`src/rtl/cpu_mc.sv`:
```
// cpu_mc: multi-cycle 16-bit-instruction CPU core with a parametrised datapath.
// Instructions and load data share one memory port that uses a req/ack
// handshake, so any number of memory wait states is tolerated.
module cpu_mc #(
  parameter int                DATA_W   = 16,
  parameter int                ADDR_W   = 16,
  parameter logic [ADDR_W-1:0] RESET_PC = '0
) (
  input  logic              clk,
  input  logic              rst,
  output logic              mem_req,
  output logic              mem_we,
  output logic [ADDR_W-1:0] mem_addr,
  output logic [DATA_W-1:0] mem_in,
  input  logic [DATA_W-1:0] mem_out,
  input  logic              mem_ack,
  output logic [ADDR_W-1:0] pc,
  output logic              halted,
  output logic              retire
);

  localparam int SHW = $clog2(DATA_W);

  typedef enum logic [2:0] {
    ST_BOOT,
    ST_FETCH,
    ST_EXEC,
    ST_MEM,
    ST_HALT
  } state_t;

  typedef enum logic [3:0] {
    OP_ADD  = 4'h0,
    OP_SUB  = 4'h1,
    OP_AND  = 4'h2,
    OP_OR   = 4'h3,
    OP_XOR  = 4'h4,
    OP_SHL  = 4'h5,
    OP_SHR  = 4'h6,
    OP_LI   = 4'h7,
    OP_LUI  = 4'h8,
    OP_LD   = 4'h9,
    OP_ADDI = 4'hA,
    OP_BZ   = 4'hB,
    OP_BC   = 4'hC,
    OP_JR   = 4'hD,
    OP_CMP  = 4'hE,
    OP_HALT = 4'hF
  } opcode_t;

  state_t            state_q, state_d;
  logic [ADDR_W-1:0] pc_q, pc_d;
  logic [ADDR_W-1:0] ldAddr_q, ldAddr_d;
  logic [15:0]       inst_q, inst_d;
  logic [DATA_W-1:0] regs_q [16];
  logic [DATA_W-1:0] regs_d [16];
  logic              zFlag_q, zFlag_d;
  logic              cFlag_q, cFlag_d;
  logic              retire_q, retire_d;

  opcode_t           op;
  logic [3:0]        rdIdx, rs1Idx, rs2Idx;
  logic [DATA_W-1:0] rs1Val, rs2Val, rdVal;
  logic [DATA_W-1:0] imm8Ext, imm4Ext;
  logic [ADDR_W-1:0] branchOff;
  logic [DATA_W:0]   addSum, addiSum;
  logic [DATA_W-1:0] diff;
  logic              borrow;

  logic [DATA_W-1:0] aluRes;
  logic              aluCarry;
  logic              aluWrite;
  logic              aluFlags;

  // Field decode and operand fetch from the latched instruction
  assign op        = opcode_t'(inst_q[15:12]);
  assign rdIdx     = inst_q[11:8];
  assign rs1Idx    = inst_q[7:4];
  assign rs2Idx    = inst_q[3:0];
  assign rs1Val    = regs_q[rs1Idx];
  assign rs2Val    = regs_q[rs2Idx];
  assign rdVal     = regs_q[rdIdx];
  assign imm8Ext   = DATA_W'($signed(inst_q[7:0]));
  assign imm4Ext   = DATA_W'($signed(inst_q[3:0]));
  assign branchOff = ADDR_W'($signed(inst_q[7:0]));

  // One extra bit on the adders exposes the carry out of the top data bit
  assign addSum  = {1'b0, rs1Val} + {1'b0, rs2Val};
  assign addiSum = {1'b0, rs1Val} + {1'b0, imm4Ext};
  assign diff    = rs1Val - rs2Val;
  assign borrow  = rs1Val < rs2Val;

  // The store revision will drive these; the load-only core keeps them idle
  assign mem_we  = 1'b0;
  assign mem_in  = '0;

  assign pc      = pc_q;
  assign halted  = (state_q == ST_HALT);
  assign retire  = retire_q;

  // ALU: result, carry and which of writeback/flag update the opcode wants
  always_comb begin
    aluRes   = '0;
    aluCarry = 1'b0;
    aluWrite = 1'b0;
    aluFlags = 1'b0;
    case (op)
      OP_ADD: begin
        aluRes   = addSum[DATA_W-1:0];
        aluCarry = addSum[DATA_W];
        aluWrite = 1'b1;
        aluFlags = 1'b1;
      end
      OP_SUB: begin
        aluRes   = diff;
        aluCarry = borrow;
        aluWrite = 1'b1;
        aluFlags = 1'b1;
      end
      OP_AND: begin
        aluRes   = rs1Val & rs2Val;
        aluWrite = 1'b1;
        aluFlags = 1'b1;
      end
      OP_OR: begin
        aluRes   = rs1Val | rs2Val;
        aluWrite = 1'b1;
        aluFlags = 1'b1;
      end
      OP_XOR: begin
        aluRes   = rs1Val ^ rs2Val;
        aluWrite = 1'b1;
        aluFlags = 1'b1;
      end
      OP_SHL: begin
        aluRes   = rs1Val << rs2Val[SHW-1:0];
        aluWrite = 1'b1;
        aluFlags = 1'b1;
      end
      OP_SHR: begin
        aluRes   = rs1Val >> rs2Val[SHW-1:0];
        aluWrite = 1'b1;
        aluFlags = 1'b1;
      end
      OP_LI: begin
        aluRes   = imm8Ext;
        aluWrite = 1'b1;
      end
      OP_LUI: begin
        aluRes        = rdVal;
        aluRes[15:8]  = inst_q[7:0];
        aluWrite      = 1'b1;
      end
      OP_ADDI: begin
        aluRes   = addiSum[DATA_W-1:0];
        aluCarry = addiSum[DATA_W];
        aluWrite = 1'b1;
        aluFlags = 1'b1;
      end
      OP_CMP: begin
        aluRes   = diff;
        aluCarry = borrow;
        aluFlags = 1'b1;
      end
      default: begin
      end
    endcase
  end

  // Sequencer: next state, architectural updates and memory port drive
  always_comb begin
    state_d  = state_q;
    pc_d     = pc_q;
    inst_d   = inst_q;
    ldAddr_d = ldAddr_q;
    regs_d   = regs_q;
    zFlag_d  = zFlag_q;
    cFlag_d  = cFlag_q;
    retire_d = 1'b0;
    mem_req  = 1'b0;
    mem_addr = '0;
    unique case (state_q)
      ST_BOOT: begin
        state_d = ST_FETCH;
      end
      ST_FETCH: begin
        mem_req  = 1'b1;
        mem_addr = pc_q;
        if (mem_ack) begin
          inst_d  = mem_out[15:0];
          pc_d    = pc_q + ADDR_W'(1);
          state_d = ST_EXEC;
        end
      end
      ST_EXEC: begin
        state_d  = ST_FETCH;
        retire_d = 1'b1;
        if (aluWrite) begin
          regs_d[rdIdx] = aluRes;
        end
        if (aluFlags) begin
          zFlag_d = (aluRes == '0);
          cFlag_d = aluCarry;
        end
        case (op)
          OP_BZ: begin
            if (zFlag_q) pc_d = pc_q + branchOff;
          end
          OP_BC: begin
            if (cFlag_q) pc_d = pc_q + branchOff;
          end
          OP_JR: begin
            pc_d = ADDR_W'(rs1Val);
          end
          OP_LD: begin
            ldAddr_d = ADDR_W'(rs1Val);
            state_d  = ST_MEM;
            retire_d = 1'b0;
          end
          OP_HALT: begin
            state_d = ST_HALT;
          end
          default: begin
          end
        endcase
      end
      ST_MEM: begin
        mem_req  = 1'b1;
        mem_addr = ldAddr_q;
        if (mem_ack) begin
          regs_d[rdIdx] = mem_out;
          retire_d      = 1'b1;
          state_d       = ST_FETCH;
        end
      end
      ST_HALT: begin
      end
      default: begin
        state_d = ST_BOOT;
      end
    endcase
  end

  // State and architectural registers; reset drops any access in flight at once
  always_ff @(posedge clk or posedge rst) begin
    if (rst) begin
      state_q  <= ST_BOOT;
      pc_q     <= RESET_PC;
      ldAddr_q <= '0;
      inst_q   <= '0;
      zFlag_q  <= 1'b0;
      cFlag_q  <= 1'b0;
      retire_q <= 1'b0;
      for (int i = 0; i < 16; i++) begin
        regs_q[i] <= '0;
      end
    end else begin
      state_q  <= state_d;
      pc_q     <= pc_d;
      ldAddr_q <= ldAddr_d;
      inst_q   <= inst_d;
      zFlag_q  <= zFlag_d;
      cFlag_q  <= cFlag_d;
      retire_q <= retire_d;
      regs_q   <= regs_d;
    end
  end

endmodule

```
`config.mk`:
```
export PLATFORM = asap7
export DESIGN_NAME = cpu_mc
export DESIGN_NICKNAME = d
export VERILOG_FILES = /design/src/rtl/cpu_mc.sv
export SDC_FILE = /design/constraint.sdc
export NUM_CORES = 1
export LEC_CHECK = 0
export BUFFER_PORTS_ARGS = -buffer_cell BUFx2_ASAP7_75t_R
export CORE_ASPECT_RATIO = 2
export CORE_MARGIN = 1
export CORE_UTILIZATION = 58
export CORNER = TC
export DETAILED_ROUTE_END_ITERATION = 6
export GPL_ROUTABILITY_DRIVEN = 0
export PLACE_DENSITY = 0.84
export SETUP_SLACK_MARGIN = 40.0
export SLEW_MARGIN = 40
export SYNTH_ARGS = -nofsm -noshare
export SYNTH_HDL_FRONTEND = slang
export SYNTH_SLANG_ARGS = --single-unit
```
`constraint.sdc`:
```
# times in ps, capacitances in fF
create_clock -name clk -period 950 [get_ports clk]
set_input_delay 142.5 -clock clk [delete_from_list [all_inputs] [get_ports clk]]
set_output_delay 142.5 -clock clk [all_outputs]
set_load 3 [all_outputs]
```
==> key figures, run 1 <==
Synthesis
  • #FFs+latches synth: 310
  • Ys flop type: DFFASRHQNx1
  • Asr flop ratio synth: 100.0%
  • Mapped Cells: 3337
  • Synth Warn #: 1
  • Most frequent cell after synthesis: AO21x1
  • Register area share after synthesis: 28.64%
  • Top cells by area, synth: DFFASRHQNx1 (29%), AO21x1 (9.8%), OA211x2 (8.2%)
  • Synth area leader: DFFASRHQNx1
  • Synth top area share: 28.64%
  • Mapped Area: 410.3 µm²
  • Top post-synthesis cells by count: AO21x1 (458), NAND2x1 (318), DFFASRHQNx1 (310)
  • Library cells used by synthesis: 52
  • Mapped Avg Cell Area: 0.1229 µm²

Setup path
  • Arrival @ worst endpoint: 876 ps
  • CP startpoint kind: flop
  • WP data required: 1015 ps
  • Buf/Inv on CP: 4
  • Critical Path, Cell by Cell: BUFx10, BUFx24, AND2x2, AO21x1, AO22x1, OR3x1, NAND2x1, XNOR2x2, OR4x1, OR5x1, AO31x2, AO21x1, OA211x2, AND3x1, BUFx6f, BUFx6f, OAI22x1
  • Slowest CP cell: DFFASRHQNx1
  • Crit end category: flop
  • Delay-heaviest family, CP: simple AND/OR/NAND/NOR gates
  • Critical path class: flop to flop
  • CP peak stage delay: 72 ps
  • CP max FO: 77

Die
  • Cell row count: 139
  • Starting Density: 58.34%
  • Total I/O pin count: 71
  • Die ar.: 824.2 µm²
  • Core area: 703.2 µm²
  • Die width: 20.81 µm
  • Die height: 39.61 µm

CTS
  • Post-CTS Hold Fix Bufs: 0
  • Clock latency on the worst-skew pair: 95 ps
  • Clk sinks: 310
  • Clock transition at path regs: 23 ps
  • Root buf cell: BUFx8
  • CTS buffer count: 17
  • # Post-CTS Setup Buffers: 0
  • CTS max path bufs: 3
  • CTS tree: done
  • CTS-repair resized insts: 0
  • H-tree depth: 1

Detailed routing
  • First drt pass iteration count: 4
  • DR DRC count: 0
  • Iter 0 DRT Violations: 1236
  • WL per Instance: 3.241 µm
  • Avg Vias per Cell: 9.175
  • Detailed Route WL: 12270 µm
  • Via count: 34730
  • M2 Routed Length: 3090 µm
  • Final antenna-violating net count: 0
  • WL M4: 2207 µm
  • M3 WL: 6109 µm

STA
  • Final period utilization: 85.35%
  • Setup Total Neg Slack: 0 ps
  • RSZ-0062 raised after global routing: no
  • Slew headroom: 32.10%
  • # setup viols final: 0
  • Max Fclk: 1.233 GHz
  • Pins Over Slew Limit: 0
  • Worst-Margin Slew: 217.3 ps
  • Final Hold Viols: 0
  • Final clock skew: 11.48 ps
  • Final min period: 810.8 ps

Cells and area
  • # diodes: 0
  • Finished Layout Cells: 3785
  • Fillcell total: 3565
  • Share of layout cells above drive strength 1: 30.11%
  • Area Growth Syn to Fin: 4.552%
  • Nets: 3521

Min path
  • Worst min path class: input pin to async pin

Place
  • Cells after DPL: 3739
  • Post-detail-place hpwl: 8526 µm
  • Port buffer count: 53

Global route
  • Largest net degree at the start of global routing: 171
  • GRT Residual Overflow: 0
  • Vias in the first global route: 29460
  • GRT Resource Usage Total: 17.30%
  • First-pass GRT wire length: 17610 µm

Power and ir drop
  • Max VDD drop: 0.001436 V
  • Cell area power density: 1412 nW/µm²
  • Lkg Pwr: 448.0 nW

Run status
  • Outcome: finished, final reports clean

Job
  • Max cap viols: 0
final timing paths:
path                       slack, ps  cells after the start                      to              startpoint
max                              139                     17  regs_q[95]$_DFFE_PP0P_   inst_q[4]$_DFFE_PP0P_
max reg2reg                      139                     17  regs_q[95]$_DFFE_PP0P_   inst_q[4]$_DFFE_PP0P_
min reg2reg                       60                      1  regs_q[31]$_DFFE_PP0P_  regs_q[31]$_DFFE_PP0P_
min in group clk                  60                      1  regs_q[31]$_DFFE_PP0P_  regs_q[31]$_DFFE_PP0P_
min                               60                      2      pc[12]$_DFFE_PP0P_                     rst
max in group asynchronous        721                      4  regs_q[99]$_DFFE_PP0P_                     rst
power by group:
group	switching, mW	internal [mW]	total, mW
registers	0	0.305	0.305
logic	0.0197	0.00300	0.0230
clock network	0.145	0.132	0.278
routing by layer:
layer | track usage [%] | share of wire (%) | vias to the layer above
M7 | 1.074 | 0.72 | -
M6 | 0.3104 | 0.34 | 20
M5 | 6.514 | 5.9 | 39
M4 | 4.522 | 18 | 488
M3 | 36.13 | 50 | 3971
M2 | 36.48 | 25 | 18460
M1 | - | - | 11750
registers in the layout (all words and copies together), names as in the netlist:
register and flops:
inst_q 16, cFlag_q 1, zFlag_q 1, ldAddr_q 16
regs_q 256, state_q 3, retire 1, pc 16
layout make-up:
cell class / instances / area (µm²) / area share, %
inverter: 182 / 8.179 / 1.907
clock inverter: 7 / 0.9914 / 0.2311
timing repair buffer: 125 / 14.10 / 3.287
clock buffer: 23 / 5.817 / 1.356
multi-input combinational: 2533 / 259.9 / 60.60
tie: 327 / 14.30 / 3.334
tap: 278 / 8.106 / 1.890
sequential: 310 / 117.5 / 27.40
through the flow:
| step | power (mW) | hold slack [ps] | util, % | worst slack, ps | instance area (µm²) |
|---|---|---|---|---|---|
| 2_1_floorplan | 0.3344 | 54.34 | - | 261.4 | 424.5 |
| 3_3_place_gp | 0.3341 | 60.58 | 59.26 | 172.0 | 416.7 |
| 3_5_place_dp | 0.3357 | 60.00 | 59.53 | 174.6 | 418.6 |
| 4_1_cts | 0.6033 | 60.26 | 60.50 | 166.6 | 425.4 |
| 5_1_grt | 0.6142 | 60.24 | 61.00 | 128.5 | 429.0 |
| 6_report | 0.6056 | 60.07 | 61.00 | 139.2 | 429.0 |
logic make-up (layout without fill, tap and decap cells):
| family | count (synthesis) | in the layout | share of synthesized area (%) |
|---|---|---|---|
| other | 2 | 327 | 0.02132 |
| and+or+nand+nor | 1272 | 1272 | 28.14 |
| AOI/OAI and AO/OA | 1147 | 1147 | 30.91 |
| xor gates and xnor gates | 77 | 77 | 3.017 |
| buffers and inverters | 492 | 337 | 7.978 |
| adders and majority gates | 37 | 37 | 1.290 |
| DFF | 310 | 310 | 28.64 |
cell usage in the layout (no fill, tap or decap), types with 14 or more instances in the layout:
cell,n
AND2x2,220
AND3x1,96
AND4x1,21
AND5x1,17
AO21x1,458
AO21x2,17
AO221x1,28
AO22x1,41
AO32x1,15
AOI211x1,21
AOI21x1,36
AOI22x1,19
BUFx16f,14
BUFx2,56
BUFx3,43
DFFASRHQNx1,310
INVx1,175
MAJx2,31
NAND2x1,318
NOR2x1,272
NOR3x1,18
OA211x2,289
OA21x2,127
OAI21x1,20
OAI22x1,20
OR2x2,81
OR3x1,148
OR4x1,57
TIEHIx1,310
TIELOx1,17
XNOR2x2,71
Note: power is estimated with default switching activity, not from simulation.
==> inputs of run 2 (changes only) <==
- CORE_UTILIZATION: 58 -> 59
- CTS_BUF_LIST: not set -> BUFx8_ASAP7_75t_R
- PLACE_DENSITY: 0.84 -> 0.85
==> run 2 against run 1 <==
Clock power increased by 7.6%; sequential power about the same; critical path type unchanged; sequential share of layout area down 0.22 points; cell area up 0.82%; critical endpoint is now regs_q[187]$_DFFE_PP0P_.
==> key figures, run 2 (synthesis gave the netlist of run 1 again) <==
Run status
  • Outcome: finished, final reports clean (unchanged)

STA
  • Pins Over Slew Limit: 0 (unchanged)
  • Final period utilization: 88.40% (was 85.35%)
  • Final clock skew: 8.225 ps (was 11.48 ps)
  • Final Hold Viols: 0 (unchanged)
  • Worst-Margin Slew: 193.7 ps (was 217.3 ps)
  • RSZ-0062 raised after global routing: no (unchanged)
  • Max Fclk: 1.191 GHz (was 1.233 GHz)
  • Final min period: 839.8 ps (was 810.8 ps)
  • Setup Total Neg Slack: 0 ps (unchanged)
  • # setup viols final: 0 (unchanged)
  • Slew headroom: 39.45% (was 32.10%)
  • Setup ws final: 110.2 ps (was 139.2 ps)

Detailed routing
  • Via count: 34690 (was 34730)
  • WL per Instance: 3.317 µm (was 3.241 µm)
  • First drt pass iteration count: 4 (unchanged)
  • DR DRC count: 0 (unchanged)
  • Avg Vias per Cell: 9.076 (was 9.175)
  • M2 Routed Length: 2804 µm (was 3090 µm)
  • M3 WL: 6441 µm (was 6109 µm)
  • WL M4: 1793 µm (was 2207 µm)
  • Iter 0 DRT Violations: 1118 (was 1236)
  • Final antenna-violating net count: 0 (unchanged)
  • Detailed Route WL: 12680 µm (was 12270 µm)

Place
  • Area after DPL: 418.4 µm² (was 418.6 µm²)
  • Port buffer count: 53 (unchanged)
  • Setup slack at placement: 155.7 ps (was 174.6 ps)
  • Post-detail-place hpwl: 9093 µm (was 8526 µm)
  • Cells after DPL: 3743 (was 3739)

Global route
  • Gr busiest metal: M3 (was M2)
  • GR Util M4: 3.307% (was 4.522%)
  • GR Layer Usage M2: 31.31% (was 36.48%)
  • Largest net degree at the start of global routing: 197 (was 171)
  • GR Util M3: 39.56% (was 36.13%)
  • GRT Resource Usage Total: 18.11% (was 17.30%)
  • Vias in the first global route: 30230 (was 29460)
  • GRT Residual Overflow: 0 (unchanged)
  • First-pass GRT wire length: 17850 µm (was 17610 µm)

Cells and area
  • Nets: 3550 (was 3521)
  • Area Growth Syn to Fin: 5.412% (was 4.552%)
  • Most common cell after layout, fill and taps aside: AO21x1 (unchanged)
  • Finished Layout Cells: 3822 (was 3785)
  • Share of layout cells above drive strength 1: 30.67% (was 30.11%)
  • Final instance area: 432.5 µm² (was 429.0 µm²)
  • Biggest register: regs_q (unchanged)
  • Max reg flops: 256 (unchanged)
  • # diodes: 0 (unchanged)
  • Most frequent cells in the layout: AO21x1 (458), NAND2x1 (318), DFFASRHQNx1 (310), TIEHIx1 (310), OA211x2 (289) (unchanged)

CTS
  • H-tree depth: 2 (was 1)
  • Clock latency on the worst-skew pair: 90 ps (was 95 ps)
  • CTS-repair resized insts: 0 (unchanged)
  • Clock transition at path regs: 18 ps (was 23 ps)
  • CTS buffer count: 35 (was 17)
  • Root buf cell: BUFx8 (unchanged)
  • # Post-CTS Setup Buffers: 0 (unchanged)
  • Clk sinks: 310 (unchanged)
  • Post-CTS Hold Fix Bufs: 0 (unchanged)
  • CTS max path bufs: 3 (unchanged)
  • CTS tree: done (unchanged)

Setup path
  • Worst R2R Setup Slack: 110 ps (was 139 ps)
  • CP max FO: 73 (was 77)
  • Critical path class: flop to flop (unchanged)
  • Crit end category: flop (unchanged)
  • WP data required: 1018 ps (was 1015 ps)
  • Arrival @ worst endpoint: 907 ps (was 876 ps)
  • CP peak stage delay: 73 ps (was 72 ps)
  • CP startpoint kind: flop (unchanged)
  • Slowest CP cell: DFFASRHQNx1 (unchanged)
  • Critical Path, Cell by Cell: BUFx10, BUFx24, BUFx24, AND2x2, AO21x1, AO22x1, OR4x1, OA211x2, OA21x2, AO221x1, AND5x1, OR3x1, XNOR2x1, OA221x2, AOI21x1, AO21x1 (was BUFx10, BUFx24, AND2x2, AO21x1, AO22x1, OR3x1, NAND2x1, XNOR2x2, OR4x1, OR5x1, AO31x2, AO21x1, OA211x2, AND3x1, BUFx6f, BUFx6f, OAI22x1)

Min path
  • Worst min path class: flop to flop (was input pin to async pin)

Power and ir drop
  • Max VDD drop: 0.0009639 V (was 0.001436 V)
  • Lkg Pwr: 453.6 nW (was 448.0 nW)
  • Cell area power density: 1453 nW/µm² (was 1412 nW/µm²)

Die
  • Total I/O pin count: 71 (unchanged)
  • Die ar.: 811.2 µm² (was 824.2 µm²)
  • Cell row count: 137 (was 139)
  • Starting Density: 59.71% (was 58.34%)
  • Die height: 39.29 µm (was 39.61 µm)
  • Die width: 20.65 µm (was 20.81 µm)
  • Core area: 687.1 µm² (was 703.2 µm²)

Job
  • Max cap viols: 0 (unchanged)
==> run 2: cell types whose count changed in the layout (fill, tap and decap cells not counted), moves of 3 or more <==
cell | before | now
INVx8 | 4 | 1
BUFx3 | 43 | 46
INVx3 | 4 | 7
BUFx8 | 4 | 40
BUFx4f | 7 | 4
INVx1 | 175 | 184
BUFx16f | 14 | 7
BUFx2 | 56 | 53
BUFx6f | 10 | 17
BUFx10 | 5 | 2
==> run 2: final timing paths <==
check	startpoint	to	cells after the start
setup / recovery	inst_q[0]$_DFFE_PP0P_	regs_q[187]$_DFFE_PP0P_	16
setup reg to reg	inst_q[0]$_DFFE_PP0P_	regs_q[187]$_DFFE_PP0P_	16
max in group asynchronous	rst	regs_q[245]$_DFFE_PP0P_	6
min in group asynchronous	rst	regs_q[172]$_DFFE_PP0P_	2
hold / removal	cFlag_q$_DFFE_PP0P_	cFlag_q$_DFFE_PP0P_	1
hold reg to reg	cFlag_q$_DFFE_PP0P_	cFlag_q$_DFFE_PP0P_	1
==> run 2: area by class of cell <==
| class | count | area (µm²) |
|---|---|---|
| multi-input combinational | 2533 | 259.9 |
| fill | 3500 | 254.6 |
| clock inverter | 20 | 1.502 |
| tap | 274 | 7.990 |
| inverter | 182 | 8.194 |
| sequential | 310 | 117.5 |
| clock buffer | 40 | 6.998 |
| tie | 327 | 14.30 |
| timing repair buffer | 136 | 16.04 |
==> run 2: power by group <==
group | internal [mW] | total [mW] | switching [mW] | leakage [nW]
clock | 0.149 | 0.299 | 0.150 | 10.8
combinational | 0.00377 | 0.0239 | 0.0197 | 383
sequential | 0.305 | 0.305 | 0 | 60.2
total | 0.458 | 0.628 | 0.170 | 454
==> run 2: stage by stage <==
step	utilization (%)	hold slack (ps)	power, mW
floorplan	-	54.34	0.3344
global placement	60.74	60.41	0.3340
detailed placement	60.90	60.31	0.3341
CTS	62.14	60.26	0.6221
global route	62.94	61.53	0.6386
finish	62.94	60.35	0.6283
==> run 2: worst max-delay path, delay by kind of cell, from the launching register on <==
kind                      cells  cell delay [ps]
AOI/OAI and AO/OA             8              327
xor gates and xnor gates      1               25
buffers and inverters         3              136
DFF                           1               73
and+or+nand+nor               4              179
==> run 2: routing by layer <==
metal | vias to the layer above | part of all wire [%]
M1 | 11820 | -
M2 | 18300 | 22
M3 | 3673 | 51
M4 | 798 | 14
M5 | 54 | 11
M6 | 46 | 0.28
M7 | - | 1.7
